`src/rtl/xgriscv_exmem_pkg.sv`:
```
// Shared constants and helpers for the EX->MEM stage: datapath width, funct3 codes
// and the access-size decode used by the store lane aligner.
package xgriscv_exmem_pkg;

  localparam int          XLEN_DEF     = 32;
  localparam logic [31:0] RESET_PC_DEF = 32'h0000_0000;

  localparam logic [2:0] FUNCT3_LB  = 3'b000;
  localparam logic [2:0] FUNCT3_LH  = 3'b001;
  localparam logic [2:0] FUNCT3_LW  = 3'b010;
  localparam logic [2:0] FUNCT3_LBU = 3'b100;
  localparam logic [2:0] FUNCT3_LHU = 3'b101;
  localparam logic [2:0] FUNCT3_SB  = 3'b000;
  localparam logic [2:0] FUNCT3_SH  = 3'b001;
  localparam logic [2:0] FUNCT3_SW  = 3'b010;

  typedef enum logic [1:0] {
    SIZE_B = 2'b00,
    SIZE_H = 2'b01,
    SIZE_W = 2'b10,
    SIZE_X = 2'b11
  } size_e;

  // Loads and stores share funct3 encodings but not the legal set, so decode separately.
  function automatic size_e access_size(input logic [2:0] funct3, input logic is_store);
    size_e sz;
    if (is_store) begin
      case (funct3)
        FUNCT3_SB: sz = SIZE_B;
        FUNCT3_SH: sz = SIZE_H;
        FUNCT3_SW: sz = SIZE_W;
        default:   sz = SIZE_X;
      endcase
    end else begin
      case (funct3)
        FUNCT3_LB, FUNCT3_LBU: sz = SIZE_B;
        FUNCT3_LH, FUNCT3_LHU: sz = SIZE_H;
        FUNCT3_LW:             sz = SIZE_W;
        default:               sz = SIZE_X;
      endcase
    end
    return sz;
  endfunction

  function automatic logic is_misaligned(input size_e sz, input logic [1:0] addr);
    logic mis;
    case (sz)
      SIZE_H:  mis = addr[0];
      SIZE_W:  mis = (addr != 2'b00);
      default: mis = 1'b0;
    endcase
    return mis;
  endfunction

endpackage

```
`src/rtl/xgriscv_exmem_if.sv`:
```
// EX-side inputs and MEM-side outputs of the EX->MEM stage as one bundle.
interface xgriscv_exmem_if #(parameter int XLEN = 32);

  logic            ex_valid_i;
  logic [XLEN-1:0] ex_aluout_i;
  logic [XLEN-1:0] ex_pc_i;
  logic [XLEN-1:0] ex_imm_i;
  logic [XLEN-1:0] ex_rs2_i;
  logic            ex_branch_i;
  logic            ex_jal_i;
  logic            ex_jalr_i;
  logic            ex_memread_i;
  logic            ex_memwrite_i;
  logic [2:0]      ex_funct3_i;
  logic [4:0]      ex_rd_i;
  logic            ex_regwrite_i;

  logic            mem_valid_o;
  logic [XLEN-1:0] mem_result_o;
  logic [XLEN-1:0] mem_wdata_o;
  logic [3:0]      mem_be_o;
  logic            mem_read_o;
  logic            mem_write_o;
  logic [2:0]      mem_funct3_o;
  logic [4:0]      mem_rd_o;
  logic            mem_regwrite_o;
  logic            misalign_o;

  modport slave (
    input  ex_valid_i, ex_aluout_i, ex_pc_i, ex_imm_i, ex_rs2_i, ex_branch_i, ex_jal_i,
           ex_jalr_i, ex_memread_i, ex_memwrite_i, ex_funct3_i, ex_rd_i, ex_regwrite_i,
    output mem_valid_o, mem_result_o, mem_wdata_o, mem_be_o, mem_read_o, mem_write_o,
           mem_funct3_o, mem_rd_o, mem_regwrite_o, misalign_o
  );

  modport master (
    output ex_valid_i, ex_aluout_i, ex_pc_i, ex_imm_i, ex_rs2_i, ex_branch_i, ex_jal_i,
           ex_jalr_i, ex_memread_i, ex_memwrite_i, ex_funct3_i, ex_rd_i, ex_regwrite_i,
    input  mem_valid_o, mem_result_o, mem_wdata_o, mem_be_o, mem_read_o, mem_write_o,
           mem_funct3_o, mem_rd_o, mem_regwrite_o, misalign_o
  );

endinterface

```
`src/rtl/xgriscv_store_align.sv`:
```
// Combinational store lane aligner: byte enables, lane-replicated write data and
// misalignment flag from access size, low address bits and rs2.
module xgriscv_store_align
  import xgriscv_exmem_pkg::*;
(
  input  size_e       size_i,
  input  logic [1:0]  addr_i,
  input  logic [31:0] rs2_i,
  input  logic        access_i,
  output logic [3:0]  be_o,
  output logic [31:0] wdata_o,
  output logic        misalign_o
);

  // Lane select and data replication per access size
  always_comb begin
    be_o    = 4'b0000;
    wdata_o = rs2_i;
    case (size_i)
      SIZE_B: begin
        be_o    = 4'b0001 << addr_i;
        wdata_o = {4{rs2_i[7:0]}};
      end
      SIZE_H: begin
        be_o    = 4'b0011 << {addr_i[1], 1'b0};
        wdata_o = {2{rs2_i[15:0]}};
      end
      SIZE_W: begin
        be_o    = 4'b1111;
        wdata_o = rs2_i;
      end
      default: begin
        be_o    = 4'b0000;
        wdata_o = rs2_i;
      end
    endcase
    if (access_i) begin
      misalign_o = is_misaligned(size_i, addr_i);
    end else begin
      misalign_o = 1'b0;
    end
  end

endmodule

```
`src/rtl/xgriscv_exmem.sv`:
```
// EX->MEM pipeline register with branch/jump redirect resolution and store lane alignment.
// redirect_o pulses once per taken instruction, however long the stage is stalled.
module xgriscv_exmem
  import xgriscv_exmem_pkg::*;
#(
  parameter int              XLEN     = XLEN_DEF,
  parameter logic [XLEN-1:0] RESET_PC = RESET_PC_DEF
) (
  input  logic             clk,
  input  logic             reset,
  input  logic             stall_i,
  input  logic             flush_i,
  xgriscv_exmem_if.slave   bus,
  output logic             redirect_o,
  output logic [XLEN-1:0]  redirect_pc_o
);

  logic            valid_q;
  logic [XLEN-1:0] result_q, result_d;
  logic [XLEN-1:0] rs2_q;
  logic            read_q, write_q, regwrite_q;
  logic [2:0]      funct3_q;
  logic [4:0]      rd_q;
  logic            taken_q, taken_d;
  logic [XLEN-1:0] target_q, target_d;
  logic            fired_q;

  logic            redirect_s;
  size_e           size_s;
  logic [3:0]      be_s;
  logic [31:0]     wdata_s;
  logic            mis_s;

  // Next-state values captured when the stage loads from EX
  always_comb begin
    taken_d = (bus.ex_branch_i & bus.ex_aluout_i[0]) | bus.ex_jal_i | bus.ex_jalr_i;
    if (bus.ex_jalr_i) begin
      target_d = {bus.ex_aluout_i[XLEN-1:1], 1'b0};
    end else begin
      target_d = bus.ex_pc_i + bus.ex_imm_i;
    end
    if (bus.ex_jal_i | bus.ex_jalr_i) begin
      result_d = bus.ex_pc_i + XLEN'(4);
    end else begin
      result_d = bus.ex_aluout_i;
    end
  end

  assign redirect_s = valid_q & taken_q & ~fired_q;

  // Pipeline register: flush beats stall beats load
  always_ff @(posedge clk or posedge reset) begin
    if (reset) begin
      valid_q    <= 1'b0;
      result_q   <= '0;
      rs2_q      <= '0;
      read_q     <= 1'b0;
      write_q    <= 1'b0;
      regwrite_q <= 1'b0;
      funct3_q   <= 3'b000;
      rd_q       <= 5'd0;
      taken_q    <= 1'b0;
      target_q   <= RESET_PC;
      fired_q    <= 1'b0;
    end else if (flush_i) begin
      valid_q <= 1'b0;
      fired_q <= 1'b0;
    end else if (stall_i) begin
      if (redirect_s) begin
        fired_q <= 1'b1;
      end else begin
        fired_q <= fired_q;
      end
    end else begin
      valid_q    <= bus.ex_valid_i;
      result_q   <= result_d;
      rs2_q      <= bus.ex_rs2_i;
      read_q     <= bus.ex_memread_i;
      write_q    <= bus.ex_memwrite_i;
      regwrite_q <= bus.ex_regwrite_i;
      funct3_q   <= bus.ex_funct3_i;
      rd_q       <= bus.ex_rd_i;
      taken_q    <= taken_d;
      target_q   <= target_d;
      fired_q    <= 1'b0;
    end
  end

  assign size_s = access_size(funct3_q, write_q);

  xgriscv_store_align u_align (
    .size_i     (size_s),
    .addr_i     (result_q[1:0]),
    .rs2_i      (rs2_q[31:0]),
    .access_i   (read_q | write_q),
    .be_o       (be_s),
    .wdata_o    (wdata_s),
    .misalign_o (mis_s)
  );

  // Output strobes are only live for a valid, aligned access
  always_comb begin
    bus.mem_valid_o    = valid_q;
    bus.mem_result_o   = result_q;
    bus.mem_wdata_o    = XLEN'(wdata_s);
    bus.mem_funct3_o   = funct3_q;
    bus.mem_rd_o       = rd_q;
    redirect_o         = redirect_s;
    redirect_pc_o      = target_q;
    if (valid_q) begin
      bus.misalign_o     = mis_s;
      bus.mem_read_o     = read_q & ~mis_s;
      bus.mem_write_o    = write_q & ~mis_s;
      bus.mem_regwrite_o = regwrite_q & ~mis_s;
      if (write_q & ~mis_s) begin
        bus.mem_be_o = be_s;
      end else begin
        bus.mem_be_o = 4'b0000;
      end
    end else begin
      bus.misalign_o     = 1'b0;
      bus.mem_read_o     = 1'b0;
      bus.mem_write_o    = 1'b0;
      bus.mem_regwrite_o = 1'b0;
      bus.mem_be_o       = 4'b0000;
    end
  end

endmodule
```
`src/flat_wrapper.sv`:
```
// flat-port wrapper written by rule: the top's interface ports become plain ports
module xgriscv_exmem_flat import xgriscv_exmem_pkg::*;
#(
  parameter int              XLEN     = XLEN_DEF,
  parameter logic [XLEN-1:0] RESET_PC = RESET_PC_DEF
)
  (clk, reset, stall_i, flush_i, redirect_o, redirect_pc_o, bus_ex_valid_i, bus_ex_aluout_i, bus_ex_pc_i, bus_ex_imm_i, bus_ex_rs2_i, bus_ex_branch_i, bus_ex_jal_i, bus_ex_jalr_i, bus_ex_memread_i, bus_ex_memwrite_i, bus_ex_funct3_i, bus_ex_rd_i, bus_ex_regwrite_i, bus_mem_valid_o, bus_mem_result_o, bus_mem_wdata_o, bus_mem_be_o, bus_mem_read_o, bus_mem_write_o, bus_mem_funct3_o, bus_mem_rd_o, bus_mem_regwrite_o, bus_misalign_o);
  xgriscv_exmem_if #(.XLEN(XLEN)) bus_i ();
  input  logic clk;
  input  logic reset;
  input  logic stall_i;
  input  logic flush_i;
  output logic redirect_o;
  output logic [XLEN-1:0] redirect_pc_o;
  input wire logic [$bits(bus_i.ex_valid_i)-1:0] bus_ex_valid_i;
  input wire logic [$bits(bus_i.ex_aluout_i)-1:0] bus_ex_aluout_i;
  input wire logic [$bits(bus_i.ex_pc_i)-1:0] bus_ex_pc_i;
  input wire logic [$bits(bus_i.ex_imm_i)-1:0] bus_ex_imm_i;
  input wire logic [$bits(bus_i.ex_rs2_i)-1:0] bus_ex_rs2_i;
  input wire logic [$bits(bus_i.ex_branch_i)-1:0] bus_ex_branch_i;
  input wire logic [$bits(bus_i.ex_jal_i)-1:0] bus_ex_jal_i;
  input wire logic [$bits(bus_i.ex_jalr_i)-1:0] bus_ex_jalr_i;
  input wire logic [$bits(bus_i.ex_memread_i)-1:0] bus_ex_memread_i;
  input wire logic [$bits(bus_i.ex_memwrite_i)-1:0] bus_ex_memwrite_i;
  input wire logic [$bits(bus_i.ex_funct3_i)-1:0] bus_ex_funct3_i;
  input wire logic [$bits(bus_i.ex_rd_i)-1:0] bus_ex_rd_i;
  input wire logic [$bits(bus_i.ex_regwrite_i)-1:0] bus_ex_regwrite_i;
  output wire logic [$bits(bus_i.mem_valid_o)-1:0] bus_mem_valid_o;
  output wire logic [$bits(bus_i.mem_result_o)-1:0] bus_mem_result_o;
  output wire logic [$bits(bus_i.mem_wdata_o)-1:0] bus_mem_wdata_o;
  output wire logic [$bits(bus_i.mem_be_o)-1:0] bus_mem_be_o;
  output wire logic [$bits(bus_i.mem_read_o)-1:0] bus_mem_read_o;
  output wire logic [$bits(bus_i.mem_write_o)-1:0] bus_mem_write_o;
  output wire logic [$bits(bus_i.mem_funct3_o)-1:0] bus_mem_funct3_o;
  output wire logic [$bits(bus_i.mem_rd_o)-1:0] bus_mem_rd_o;
  output wire logic [$bits(bus_i.mem_regwrite_o)-1:0] bus_mem_regwrite_o;
  output wire logic [$bits(bus_i.misalign_o)-1:0] bus_misalign_o;
  assign bus_i.ex_valid_i = bus_ex_valid_i;
  assign bus_i.ex_aluout_i = bus_ex_aluout_i;
  assign bus_i.ex_pc_i = bus_ex_pc_i;
  assign bus_i.ex_imm_i = bus_ex_imm_i;
  assign bus_i.ex_rs2_i = bus_ex_rs2_i;
  assign bus_i.ex_branch_i = bus_ex_branch_i;
  assign bus_i.ex_jal_i = bus_ex_jal_i;
  assign bus_i.ex_jalr_i = bus_ex_jalr_i;
  assign bus_i.ex_memread_i = bus_ex_memread_i;
  assign bus_i.ex_memwrite_i = bus_ex_memwrite_i;
  assign bus_i.ex_funct3_i = bus_ex_funct3_i;
  assign bus_i.ex_rd_i = bus_ex_rd_i;
  assign bus_i.ex_regwrite_i = bus_ex_regwrite_i;
  assign bus_mem_valid_o = bus_i.mem_valid_o;
  assign bus_mem_result_o = bus_i.mem_result_o;
  assign bus_mem_wdata_o = bus_i.mem_wdata_o;
  assign bus_mem_be_o = bus_i.mem_be_o;
  assign bus_mem_read_o = bus_i.mem_read_o;
  assign bus_mem_write_o = bus_i.mem_write_o;
  assign bus_mem_funct3_o = bus_i.mem_funct3_o;
  assign bus_mem_rd_o = bus_i.mem_rd_o;
  assign bus_mem_regwrite_o = bus_i.mem_regwrite_o;
  assign bus_misalign_o = bus_i.misalign_o;
  xgriscv_exmem #(.XLEN(XLEN), .RESET_PC(RESET_PC)) u_core (.clk(clk), .reset(reset), .stall_i(stall_i), .flush_i(flush_i), .bus(bus_i), .redirect_o(redirect_o), .redirect_pc_o(redirect_pc_o));
endmodule
```
`config.mk`:
```
export PLATFORM = asap7
export DESIGN_NAME = xgriscv_exmem_flat
export DESIGN_NICKNAME = d
export VERILOG_FILES = /design/src/rtl/xgriscv_exmem_pkg.sv /design/src/rtl/xgriscv_exmem_if.sv /design/src/rtl/xgriscv_store_align.sv /design/src/rtl/xgriscv_exmem.sv /design/src/flat_wrapper.sv
export SDC_FILE = /design/constraint.sdc
export NUM_CORES = 1
export LEC_CHECK = 0
export BUFFER_PORTS_ARGS = -buffer_cell BUFx4_ASAP7_75t_R
export CORE_MARGIN = 0.5
export CORE_UTILIZATION = 55
export CORNER = TC
export CTS_CLUSTER_DIAMETER = 50
export CTS_CLUSTER_SIZE = 28
export DETAILED_ROUTE_END_ITERATION = 10
export GPL_ROUTABILITY_DRIVEN = 0
export PLACE_DENSITY = 0.83
export SYNTH_ARGS = -nofsm -noshare
export SYNTH_HDL_FRONTEND = slang
export SYNTH_SLANG_ARGS = --single-unit
```
`constraint.sdc`:
```
# times in ps, capacitances in fF
create_clock -name clk -period 450 [get_ports clk]
set_input_delay 90 -clock clk [delete_from_list [all_inputs] [get_ports clk]]
set_output_delay 90 -clock clk [all_outputs]
set_load 1 [all_outputs]
```
==> flow_results.xml, run 1 <==
<?xml version="1.0" encoding="UTF-8"?>
<metrics>
  <group name="power_and_ir_drop">
    <metric name="power.internal" unit="mW">0.592</metric>
    <metric name="power.net_switching" unit="mW">0.317</metric>
    <metric name="power.switching_fraction" unit="%">34.9</metric>
    <metric name="clockPowerShare" unit="%">17.0</metric>
    <metric name="pwr_density_cell" unit="mW/mm^2">5630</metric>
    <metric name="ir_drop" unit="V">0.00196</metric>
    <metric name="p_comb_share" unit="%">48.1</metric>
    <metric name="share_seq_of_total_power" unit="%">34.9</metric>
    <metric name="leakage" unit="nW">125</metric>
  </group>
  <group name="timing">
    <metric name="count_of_final_max_slew_check_failures" unit="">0</metric>
    <metric name="fin_skew" unit="ps">1.88</metric>
    <metric name="period_share" unit="%">98.4</metric>
    <metric name="finalSetupTns" unit="ps">0</metric>
    <metric name="timing.final.setup_violations" unit="">0</metric>
    <metric name="period_minus_slack" unit="ps">443</metric>
    <metric name="fmax" unit="GHz">2.26</metric>
    <metric name="finalHoldViolCount" unit="">0</metric>
    <metric name="rsz0062_at_grt" unit="">true</metric>
    <metric name="timing.max_slew.rel_slack" unit="%">51.2</metric>
    <metric name="max_slew.worst_pin.slew" unit="ps">156</metric>
  </group>
  <group name="run_status">
    <metric name="run_status" unit="">complete, no violations</metric>
  </group>
  <group name="final_layout">
    <metric name="post_layout_nonfiller_instances" unit="">1449</metric>
    <metric name="area_growth" unit="%">25.6</metric>
    <metric name="layout_net_count" unit="">1480</metric>
    <metric name="mostFrequentLayoutCell" unit="">BUFx4</metric>
    <metric name="most_frequent_cells_in_the_layout" unit="">BUFx4 (265), AO21x1 (112), DFFASRHQNx1 (110), TIEHIx1 (110), INVx1 (107)</metric>
    <metric name="final_layout_size_suffix_gt1_share" unit="%">49.1</metric>
    <metric name="antenna-diode-count" unit="">0</metric>
    <metric name="fill_cells" unit="">1266</metric>
  </group>
  <group name="floorplanning">
    <metric name="die_x" unit="um">16.3</metric>
    <metric name="fp.dieArea" unit="sq um">265</metric>
    <metric name="core-area" unit="sq um">230</metric>
    <metric name="num_rows" unit="">56</metric>
    <metric name="initial_core_utilization" unit="%">55.8</metric>
    <metric name="die_h" unit="um">16.3</metric>
    <metric name="ioPinCount" unit="">261</metric>
  </group>
  <group name="worst_setup_path">
    <metric name="arrival" unit="ps">353</metric>
    <metric name="worst_setup_path_start_kind" unit="">register</metric>
    <metric name="worst_ep_required_time" unit="ps">360</metric>
    <metric name="critical_path.max_fanout" unit="">4</metric>
    <metric name="worstSetupEndpointType" unit="">primary output</metric>
    <metric name="criticalPathCategory" unit="">reg -&gt; out</metric>
  </group>
  <group name="logic_synthesis">
    <metric name="netlist.top_cell.by_area" unit="">DFFASRHQNx1</metric>
    <metric name="yosys.area.top_type_share" unit="%">32.5</metric>
    <metric name="netlist_area" unit="sq um">128</metric>
    <metric name="postSynthCellCount" unit="">1006</metric>
    <metric name="ys_seq_elements" unit="">110</metric>
    <metric name="yosys-top-cells-area" unit="">DFFASRHQNx1 (32%), AO21x1 (7.6%), OA21x2 (7.3%)</metric>
    <metric name="async_reset_ff_share" unit="%">100</metric>
    <metric name="yosys_most_used_dff" unit="">DFFASRHQNx1</metric>
    <metric name="postSynthAreaPerCell" unit="sq um">0.128</metric>
    <metric name="ys_types" unit="">42</metric>
    <metric name="synth.yosys.seq_area_share" unit="%">32.5</metric>
    <metric name="yosysWarningCount" unit="">1</metric>
  </group>
  <group name="place">
    <metric name="dp.cells" unit="">1428</metric>
    <metric name="port_buffers" unit="">260</metric>
    <metric name="detailed_place_hpwl" unit="um">2590</metric>
  </group>
  <group name="drt">
    <metric name="wirelength" unit="um">3240</metric>
    <metric name="first_iter_violations" unit="">303</metric>
    <metric name="ant_nets" unit="">0</metric>
    <metric name="vias_per_cell" unit="">7.49</metric>
    <metric name="first_pass_iters" unit="">4</metric>
    <metric name="drt-wirelength-per-cell" unit="um">2.23</metric>
    <metric name="vias" unit="">10900</metric>
    <metric name="remaining_routing_drc_violations" unit="">0</metric>
  </group>
  <group name="clock_tree">
    <metric name="cts_inserted_buffers" unit="">9</metric>
    <metric name="clkLatencyLatePin" unit="ps">68</metric>
    <metric name="ctsRootBufferMaster" unit="">BUFx4</metric>
    <metric name="clockBufferDepth" unit="">2</metric>
    <metric name="cts.sinks" unit="">110</metric>
    <metric name="cts_tree" unit="">built</metric>
    <metric name="cts_hold_buffers" unit="">0</metric>
    <metric name="path_clk_slew" unit="ps">35</metric>
    <metric name="htreeDepth" unit="">3</metric>
  </group>
  <group name="global_routing">
    <metric name="wire_length_of_the_first_global_routing_pass" unit="um">4980</metric>
    <metric name="globalRouteTotalUtil" unit="%">14.8</metric>
    <metric name="grt-ovfl-total" unit="">0</metric>
    <metric name="grt_pass1_vias" unit="">9865</metric>
    <metric name="pin_count_of_the_biggest_net_entering_global_routing" unit="">49</metric>
  </group>
  <group name="min_path">
    <metric name="min-delay-path-class" unit="">in -&gt; reg</metric>
  </group>
  <group name="flow_run">
    <metric name="max_cap_violations" unit="">0</metric>
  </group>
</metrics>
-- registers in the layout, summed over array words and instances, names as in the netlist --
signal and cells:
u_core.taken_q 1, u_core.bus.mem_funct3_o 3, u_core.regwrite_q 1, u_core.rs2_q 32
u_core.fired_q 1, u_core.read_q 1, u_core.redirect_pc_o 32, u_core.write_q 1
u_core.bus.mem_result_o 32, u_core.bus.mem_valid_o 1, u_core.bus.mem_rd_o 5
-- cells in the mapped netlist (3+ instances only) --
| library cell | number |
|---|---|
| AO21x1 | 112 |
| AO221x1 | 8 |
| DFFASRHQNx1 | 110 |
| XOR2x2 | 58 |
| OA21x2 | 92 |
| OAI21x1 | 9 |
| BUFx3 | 9 |
| AND5x1 | 3 |
| OR4x1 | 5 |
| OR2x2 | 23 |
| AO32x1 | 5 |
| OA211x2 | 63 |
| AND3x1 | 30 |
| AOI21x1 | 11 |
| AND4x1 | 10 |
| OR3x1 | 66 |
| XNOR2x2 | 17 |
| MAJx2 | 17 |
| NAND2x1 | 63 |
| AND2x2 | 73 |
| INVx1 | 108 |
| AOI211x1 | 4 |
| AO211x2 | 3 |
| AO22x1 | 10 |
| BUFx2 | 63 |
| NOR2x1 | 10 |
-- worst max-delay path: stages, from the launching register on --
cell         delay (ps)
DFFASRHQNx1          70
BUFx3                28
OA21x2               26
AO21x1               22
AOI22x1              18
AOI21x1              15
OR2x2                30
AOI211x1             26
OA21x2               31
BUFx6f               16
-- repair_timing --
item                       4_1_cts  5_1_grt
setup endpoints to repair        4        4
hold endpoints to repair         0        0
gates resized for setup          0        8
pin swaps                        1        1
cloned                           0        0
setup buffers                    5        0
-- metal layers --
| metal | vias to the layer above | part of all wire [%] | GRT usage (%) | wire, um |
|---|---|---|---|---|
| M7 | - | 0 | 0 | 0 |
| M6 | 0 | 0.062 | 0 | 2 |
| M5 | 2 | 4.0 | 3.89 | 130 |
| M4 | 175 | 15 | 4.65 | 479 |
| M3 | 935 | 49 | 29.7 | 1570 |
| M2 | 5759 | 33 | 34.2 | 1060 |
| M1 | 3982 | - | - | - |
-- metrics by stage --
step	cell area, sq um	hold WS (ps)	worst slack (ps)	utilization, %	power, mW
2_1_floorplan	133	56.0	47.4	-	0.607
3_3_place_gp	159	58.2	20.6	69.0	0.755
3_5_place_dp	159	58.7	16.6	69.0	0.759
4_1_cts	161	42.6	3.72	70.0	0.908
5_1_grt	161	36.2	-7.92	70.1	0.937
6_report	161	42.7	7.36	70.1	0.909
-- layout make-up --
type | count | area [sq um] | share of cell area, %
Clock inverter | 6 | 0.860 | 0.533
Multi-Input combinational cell | 713 | 76.3 | 47.3
Inverter | 108 | 4.75 | 2.95
Clock buffer | 10 | 0.991 | 0.614
Tap cell | 112 | 3.27 | 2.02
Tie cell | 110 | 4.81 | 2.98
Sequential cell | 110 | 41.7 | 25.8
Timing Repair Buffer | 280 | 28.7 | 17.8
-- path summary, 6_finish.rpt --
path,end,slack (ps),from,depth (start not counted)
worst max register to register,u_core.bus.mem_valid_o$_DFFE_PP0P_,285,u_core.bus.mem_valid_o$_DFFE_PP0P_,4
max in group asynchronous,u_core.bus.mem_result_o[21]$_DFFE_PP0P_,276,reset,3
worst min register to register,u_core.bus.mem_result_o[2]$_DFFE_PP0P_,57,u_core.bus.mem_result_o[2]$_DFFE_PP0P_,1
min in group asynchronous,u_core.bus.mem_rd_o[2]$_DFFE_PP0P_,44,reset,2
worst max-delay path,bus_mem_be_o[3],7,u_core.bus.mem_funct3_o[2]$_DFFE_PP0P_,9
worst min-delay path,u_core.rs2_q[21]$_DFFE_PP0P_,43,bus_ex_rs2_i[21],2
-- logic make-up after synthesis --
family                     count (synthesis)  synth area share, %
AOI/OAI and AO/OA                        324                 26.9
and+or+nand+nor                          291                 20.6
buffers and inverters                    182                 8.09
DFF                                      110                 32.5
xor gates and xnor gates                  78                 9.78
adders and majority gates                 20                 2.12
other                                      1               0.0341
-- power groups by stage --
stage / logic [mW] / clock network [mW] / registers (mW)
6_report: 0.438 / 0.154 / 0.317
3_5_place_dp: 0.433 / 0 / 0.326
3_3_place_gp: 0.430 / 0 / 0.325
5_1_grt: 0.456 / 0.162 / 0.319
4_1_cts: 0.437 / 0.154 / 0.317
2_1_floorplan: 0.283 / 0 / 0.324
No activity file was read; power rests on OpenSTA's default activity.
==> run 2: changes to the inputs <==
--- a/config.mk
+++ b/config.mk
@@ -14,6 +14,7 @@
 export DETAILED_ROUTE_END_ITERATION = 10
 export GPL_ROUTABILITY_DRIVEN = 0
 export PLACE_DENSITY = 0.83
+export RECOVER_POWER = 100
 export SYNTH_ARGS = -nofsm -noshare
 export SYNTH_HDL_FRONTEND = slang
 export SYNTH_SLANG_ARGS = --single-unit
==> run 2 against run 1 <==
Compared with the run above:
- the flow now finishes with violations (max-slew violations)
- sequential share of layout area up 0.12 points
- final cell count unchanged
- routed wire length up 0.15%
- clock power about the same
- clock skew about the same
- combinational power about the same
- via count down 0.41%
- critical path depth unchanged
- largest cell class unchanged
==> flow_results.xml, run 2 (synthesized netlist as in run 1, its figures left out) <==
<?xml version="1.0" encoding="UTF-8"?>
<metrics>
  <group name="clock_tree">
    <metric name="clockBufferDepth" unit="">2</metric>
    <metric name="cts_tree" unit="">built</metric>
    <metric name="cts_inserted_buffers" unit="">9</metric>
    <metric name="cts.sinks" unit="">110</metric>
    <metric name="ctsRootBufferMaster" unit="">BUFx4</metric>
    <metric name="path_clk_slew" unit="ps">35</metric>
    <metric name="htreeDepth" unit="">3</metric>
    <metric name="clkLatencyLatePin" unit="ps">68</metric>
  </group>
  <group name="worst_setup_path">
    <metric name="critical_path.reg2reg.startpoint" unit="">u_core.bus.mem_valid_o$_DFFE_PP0P_</metric>
    <metric name="reg2reg_slack" unit="ps">284</metric>
    <metric name="critical_path.max_fanout" unit="">4</metric>
    <metric name="worstSetupEndpointType" unit="">primary output</metric>
    <metric name="worst_ep_required_time" unit="ps">360</metric>
    <metric name="timing.reg2reg.worst_path_depth" unit="">4</metric>
    <metric name="regToRegEndpoint" unit="">u_core.bus.mem_valid_o$_DFFE_PP0P_</metric>
    <metric name="criticalPathCategory" unit="">reg -&gt; out</metric>
    <metric name="worst_setup_path_start_kind" unit="">register</metric>
    <metric name="arrival" unit="ps">353</metric>
  </group>
  <group name="drt">
    <metric name="first_pass_iters" unit="">4</metric>
    <metric name="wirelength" unit="um">3240</metric>
    <metric name="vias_per_cell" unit="">7.46</metric>
    <metric name="drt-wirelength-per-cell" unit="um">2.24</metric>
    <metric name="vias" unit="">10800</metric>
    <metric name="first_iter_violations" unit="">277</metric>
    <metric name="ant_nets" unit="">0</metric>
    <metric name="remaining_routing_drc_violations" unit="">0</metric>
  </group>
  <group name="timing">
    <metric name="period_share" unit="%">98.4</metric>
    <metric name="period_minus_slack" unit="ps">443</metric>
    <metric name="rsz0062_at_grt" unit="">true</metric>
    <metric name="count_of_final_max_slew_check_failures" unit="">44</metric>
    <metric name="fmax" unit="GHz">2.26</metric>
    <metric name="timing.final.setup_violations" unit="">0</metric>
    <metric name="fin_skew" unit="ps">1.87</metric>
    <metric name="max_slew.worst_pin.slew" unit="ps">396</metric>
    <metric name="finalHoldViolCount" unit="">0</metric>
    <metric name="timing.max_slew.rel_slack" unit="%">-23.7</metric>
    <metric name="worst_slack_on_hold_paths" unit="ps">42.8</metric>
  </group>
  <group name="final_layout">
    <metric name="most_frequent_cells_in_the_layout" unit="">BUFx4 (264), AO21x1 (112), DFFASRHQNx1 (110), TIEHIx1 (110), INVx1 (108)</metric>
    <metric name="final_layout_size_suffix_gt1_share" unit="%">48.7</metric>
    <metric name="mostFrequentLayoutCell" unit="">BUFx4</metric>
    <metric name="antenna-diode-count" unit="">0</metric>
    <metric name="area_growth" unit="%">25.1</metric>
    <metric name="layout_net_count" unit="">1480</metric>
  </group>
  <group name="floorplanning">
    <metric name="ioPinCount" unit="">261</metric>
    <metric name="die_x" unit="um">16.3</metric>
    <metric name="die_h" unit="um">16.3</metric>
    <metric name="initial_core_utilization" unit="%">55.8</metric>
    <metric name="fp.dieArea" unit="sq um">265</metric>
    <metric name="num_rows" unit="">56</metric>
    <metric name="core-area" unit="sq um">230</metric>
  </group>
  <group name="global_routing">
    <metric name="grt_pass1_vias" unit="">9865</metric>
    <metric name="pin_count_of_the_biggest_net_entering_global_routing" unit="">49</metric>
    <metric name="grt-ovfl-total" unit="">0</metric>
    <metric name="wire_length_of_the_first_global_routing_pass" unit="um">4980</metric>
    <metric name="globalRouteTotalUtil" unit="%">14.8</metric>
  </group>
  <group name="power_and_ir_drop">
    <metric name="leakage" unit="nW">124</metric>
    <metric name="ir_drop" unit="V">0.00196</metric>
    <metric name="pwr_density_cell" unit="mW/mm^2">5650</metric>
    <metric name="fin_total_pwr" unit="mW">0.908</metric>
  </group>
  <group name="flow_run">
    <metric name="max_cap_violations" unit="">0</metric>
  </group>
  <group name="min_path">
    <metric name="min-delay-path-class" unit="">in -&gt; reg</metric>
    <metric name="min_path_cells" unit="">2</metric>
    <metric name="hold-path-endpoint" unit="">u_core.rs2_q[21]$_DFFE_PP0P_</metric>
    <metric name="min_from" unit="">bus_ex_rs2_i[21]</metric>
  </group>
  <group name="run_status">
    <metric name="failed_checks" unit="">max-slew violations</metric>
    <metric name="run_status" unit="">complete, but fails checks</metric>
  </group>
  <group name="place">
    <metric name="detailed_place_hpwl" unit="um">2590</metric>
    <metric name="port_buffers" unit="">260</metric>
  </group>
</metrics>
[run 2: per-layer routing]
metal	wire, um	vias to the layer above	track usage, %
M1	-	3982	-
M2	1060	5730	34.2
M3	1570	921	29.7
M4	487	174	4.65
M5	128	2	3.89
M6	0	0	0
M7	0	-	0
[run 2: cell type report]
class | count | area, sq um
well taps | 112 | 3.27
clock buffers | 10 | 0.991
fillers | 1271 | 69.6
repair buffers | 280 | 28.4
clock inverters | 6 | 0.860
inverters | 108 | 4.72
flip-flops and latches | 110 | 41.7
multi-input cells | 713 | 75.9
tie cells | 110 | 4.81
[run 2: power breakdown]
group          switching (mW)  internal, mW  leakage, nW
clock network           0.106        0.0477         1.98
registers              0.0203         0.297         19.9
logic                   0.190         0.246          103
[run 2: metrics by stage]
step,utilization (%),instance area (sq um),TNS [ps],setup slack (ps),cells
floorplan,-,133,0,47.4,1115
global placement,69.0,159,0,20.6,1428
detailed placement,69.0,159,0,16.6,1428
CTS,70.0,161,0,3.72,1449
global route,69.8,161,-29.0,-7.92,1449
finish,69.8,161,0,7.06,1449
[run 2: how the worst max path moves through the flow]
stage	start	end	slack, ps	depth (start not counted)
finish	u_core.bus.mem_funct3_o[2]$_DFFE_PP0P_	bus_mem_be_o[3]	7	9
global route	u_core.bus.mem_funct3_o[2]$_DFFE_PP0P_	bus_mem_be_o[3]	-8	9
CTS	u_core.bus.mem_funct3_o[2]$_DFFE_PP0P_	bus_mem_be_o[3]	4	9
detailed placement	bus_ex_pc_i[5]	u_core.bus.mem_result_o[27]$_DFFE_PP0P_	17	9
global placement	bus_ex_pc_i[5]	u_core.bus.mem_result_o[27]$_DFFE_PP0P_	21	9
floorplan	bus_ex_pc_i[3]	u_core.bus.mem_result_o[27]$_DFFE_PP0P_	47	9
[run 2: critical path, stage by stage, from the launching register on]
cell and delay (ps):
DFFASRHQNx1 70, BUFx3 28, OA21x2 26, AO21x1 22, AOI22x1 18, AOI21x1 15, OR2x2 30, AOI211x1 26
OA21x2 31, BUFx6f 16
[run 2: what timing repair did]
action                                  in CTS  in global routing
gates resized for setup                      0                  8
endpoints found under the setup margin       4                  4
pin swaps                                    1                  1
setup buffers                                5                  0
hold buffers                                 0                  0
==> run 3: changes to the inputs <==
--- a/config.mk
+++ b/config.mk
@@ -7,13 +7,13 @@
 export LEC_CHECK = 0
 export BUFFER_PORTS_ARGS = -buffer_cell BUFx4_ASAP7_75t_R
 export CORE_MARGIN = 0.5
-export CORE_UTILIZATION = 55
+export CORE_UTILIZATION = 59
 export CORNER = TC
 export CTS_CLUSTER_DIAMETER = 50
 export CTS_CLUSTER_SIZE = 28
 export DETAILED_ROUTE_END_ITERATION = 10
 export GPL_ROUTABILITY_DRIVEN = 0
-export PLACE_DENSITY = 0.83
+export PLACE_DENSITY = 0.88
 export RECOVER_POWER = 100
 export SYNTH_ARGS = -nofsm -noshare
 export SYNTH_HDL_FRONTEND = slang
==> constraint.sdc (replaced) <==
# times in ps, capacitances in fF
create_clock -name clk -period 510 [get_ports clk]
set_input_delay 102 -clock clk [delete_from_list [all_inputs] [get_ports clk]]
set_output_delay 102 -clock clk [all_outputs]
set_load 1 [all_outputs]
==> run 3 against run 2 <==
Compared with the run above:
- the flow finishes with violations (max-capacitance violations, max-slew violations)
- critical path type unchanged
- register-to-register slack gained 59 ps
- non-clock buffer count shrank 8
- first-iteration DRC count stayed put
- sequential share of layout area increased by 0.17 points
==> flow_results.xml, run 3 (synthesized netlist as in run 1, its figures left out) <==
<?xml version="1.0" encoding="UTF-8"?>
<metrics>
  <group name="worst_setup_path">
    <metric name="arrival" unit="ps">384</metric>
    <metric name="cp_top_family" unit="">compound AO/OA/AOI/OAI gates</metric>
    <metric name="critical_path.max_fanout" unit="">21</metric>
    <metric name="max_incr_delay_on_cp" unit="ps">79</metric>
    <metric name="criticalPathCategory" unit="">reg -&gt; out</metric>
    <metric name="cpMaxStageDelayCell" unit="">DFFASRHQNx1</metric>
    <metric name="worstSetupEndpointType" unit="">primary output</metric>
    <metric name="cp_cell_sequence" unit="">OA21x2 -&gt; AO21x1 -&gt; AOI22x1 -&gt; AOI21x1 -&gt; OR2x2 -&gt; AOI211x1 -&gt; OA21x2 -&gt; BUFx4</metric>
    <metric name="critical_path_buf_inv_count" unit="">1</metric>
    <metric name="timing.critical_path.mode_cell" unit="">OA21x2</metric>
    <metric name="worst_ep_required_time" unit="ps">408</metric>
    <metric name="worst_setup_path_start_kind" unit="">register</metric>
  </group>
  <group name="clock_tree">
    <metric name="htreeDepth" unit="">3</metric>
    <metric name="cts_inserted_buffers" unit="">9</metric>
    <metric name="path_clk_slew" unit="ps">35</metric>
    <metric name="clockBufferDepth" unit="">2</metric>
    <metric name="cts_tree" unit="">built</metric>
    <metric name="ctsRootBufferMaster" unit="">BUFx4</metric>
    <metric name="cts.sinks" unit="">110</metric>
    <metric name="clkLatencyLatePin" unit="ps">68</metric>
    <metric name="cts_hold_buffers" unit="">0</metric>
  </group>
  <group name="final_layout">
    <metric name="layout_net_count" unit="">1472</metric>
    <metric name="final_layout_size_suffix_gt1_share" unit="%">48.4</metric>
    <metric name="mostFrequentLayoutCell" unit="">BUFx4</metric>
    <metric name="final_core_utilization" unit="%">74.5</metric>
    <metric name="area_growth" unit="%">24.3</metric>
    <metric name="antenna-diode-count" unit="">0</metric>
    <metric name="post_layout_nonfiller_instances" unit="">1437</metric>
    <metric name="most_frequent_cells_in_the_layout" unit="">BUFx4 (267), AO21x1 (112), DFFASRHQNx1 (110), TIEHIx1 (110), INVx1 (108)</metric>
    <metric name="stdcell_area" unit="sq um">160</metric>
  </group>
  <group name="drt">
    <metric name="vias" unit="">10800</metric>
    <metric name="detailroute.wirelength.m3" unit="um">1530</metric>
    <metric name="first_pass_iters" unit="">4</metric>
    <metric name="wl_m2" unit="um">1080</metric>
    <metric name="drt-wirelength-per-cell" unit="um">2.21</metric>
    <metric name="first_iter_violations" unit="">277</metric>
    <metric name="ant_nets" unit="">0</metric>
    <metric name="maxUsedRoutingLayer" unit="">M5</metric>
    <metric name="wl_m4" unit="um">481</metric>
    <metric name="remaining_routing_drc_violations" unit="">0</metric>
    <metric name="vias_per_cell" unit="">7.54</metric>
    <metric name="wirelength" unit="um">3180</metric>
  </group>
  <group name="timing">
    <metric name="fin_skew" unit="ps">2.69</metric>
    <metric name="fmax" unit="GHz">2.06</metric>
    <metric name="max_slew.worst_pin.slew" unit="ps">523</metric>
    <metric name="period_share" unit="%">95.3</metric>
    <metric name="timing.final.setup_violations" unit="">0</metric>
    <metric name="rsz0062_at_grt" unit="">false</metric>
    <metric name="finalWorstSetupSlack" unit="ps">24.1</metric>
    <metric name="period_minus_slack" unit="ps">486</metric>
    <metric name="worst_slack_on_hold_paths" unit="ps">55.5</metric>
    <metric name="finalSetupTns" unit="ps">0</metric>
    <metric name="count_of_final_max_slew_check_failures" unit="">58</metric>
    <metric name="timing.max_slew.rel_slack" unit="%">-63.3</metric>
    <metric name="finalHoldViolCount" unit="">0</metric>
  </group>
  <group name="power_and_ir_drop">
    <metric name="p_comb_share" unit="%">47.5</metric>
    <metric name="ir_drop" unit="V">0.00189</metric>
    <metric name="fin_total_pwr" unit="mW">0.802</metric>
    <metric name="power.net_switching" unit="mW">0.283</metric>
    <metric name="clockPowerShare" unit="%">17.5</metric>
    <metric name="power.internal" unit="mW">0.520</metric>
    <metric name="leakage" unit="nW">123</metric>
    <metric name="share_seq_of_total_power" unit="%">35.1</metric>
    <metric name="pwr_density_cell" unit="mW/mm^2">5030</metric>
    <metric name="power.switching_fraction" unit="%">35.2</metric>
  </group>
  <group name="place">
    <metric name="detailed_place_hpwl" unit="um">2530</metric>
    <metric name="placement.setup.worst_slack" unit="ps">62.1</metric>
    <metric name="placed_cell_area" unit="sq um">158</metric>
    <metric name="dp.cells" unit="">1419</metric>
    <metric name="port_buffers" unit="">260</metric>
  </group>
  <group name="floorplanning">
    <metric name="die_h" unit="um">15.8</metric>
    <metric name="die_x" unit="um">15.8</metric>
    <metric name="ioPinCount" unit="">261</metric>
    <metric name="fp.dieArea" unit="sq um">248</metric>
    <metric name="core-area" unit="sq um">214</metric>
    <metric name="num_rows" unit="">54</metric>
    <metric name="initial_core_utilization" unit="%">60.0</metric>
  </group>
  <group name="run_status">
    <metric name="failed_checks" unit="">max-capacitance violations, max-slew violations</metric>
    <metric name="run_status" unit="">complete, but fails checks</metric>
  </group>
  <group name="global_routing">
    <metric name="grt-ovfl-total" unit="">0</metric>
    <metric name="wire_length_of_the_first_global_routing_pass" unit="um">4900</metric>
    <metric name="globalRouteTotalUtil" unit="%">15.4</metric>
    <metric name="pin_count_of_the_biggest_net_entering_global_routing" unit="">64</metric>
    <metric name="grt_pass1_vias" unit="">9767</metric>
  </group>
  <group name="flow_run">
    <metric name="max_cap_violations" unit="">1</metric>
  </group>
  <group name="min_path">
    <metric name="min-delay-path-class" unit="">in -&gt; reg</metric>
  </group>
</metrics>
run 3: worst paths after layout:
| kind | start | end | slack (ps) | cells past startpoint |
|---|---|---|---|---|
| worst min-delay path | bus_ex_rs2_i[20] | u_core.rs2_q[20]$_DFFE_PP0P_ | 56 | 2 |
| worst min register to register | u_core.redirect_pc_o[19]$_DFFE_PP0P_ | u_core.redirect_pc_o[19]$_DFFE_PP0P_ | 56 | 1 |
| max in group asynchronous | reset | u_core.bus.mem_result_o[24]$_DFFE_PP0P_ | 130 | 3 |
| worst max register to register | u_core.bus.mem_valid_o$_DFFE_PP0P_ | u_core.bus.mem_valid_o$_DFFE_PP0P_ | 343 | 4 |
| worst max-delay path | u_core.bus.mem_funct3_o[2]$_DFFE_PP0P_ | bus_mem_be_o[2] | 24 | 8 |
| min in group asynchronous | reset | u_core.bus.mem_rd_o[3]$_DFFE_PP0P_ | 158 | 2 |
run 3: worst reg2reg max path: cells and delay by family, from the launching register on:
family,cells,stage delay [ps]
compound gates,1,17
buf+inv,1,22
flops,1,75
simple gates,2,42
run 3: timing repair:
item,in CTS,in global routing
setup buffers,0,2
endpoints found under the setup margin,0,4
gates resized for setup,0,0
run 3: cell type report:
cell class	instances	area, sq um
clock buffer	9	0.919
sequential	110	41.7
tap	108	3.15
inverter	108	4.72
timing repair buffer	272	27.4
fill	1180	54.5
tie	110	4.81
multi-input combinational	713	75.9
clock inverter	7	0.991
run 3: power groups by stage:
stage                     Clock [mW]  Sequential [mW]  Combinational [mW]
after floorplan                    0            0.286               0.250
after global placement             0            0.288               0.375
after detailed placement           0            0.289               0.378
after CTS                      0.140            0.281               0.379
after global routing           0.148            0.283               0.395
final                          0.140            0.282               0.381
run 3: metal layers:
metal,vias to the layer above,global-route usage [%]
M1,3966,-
M2,5732,39.0
M3,983,30.3
M4,147,3.28
M5,0,2.82
M6,0,0
M7,-,0
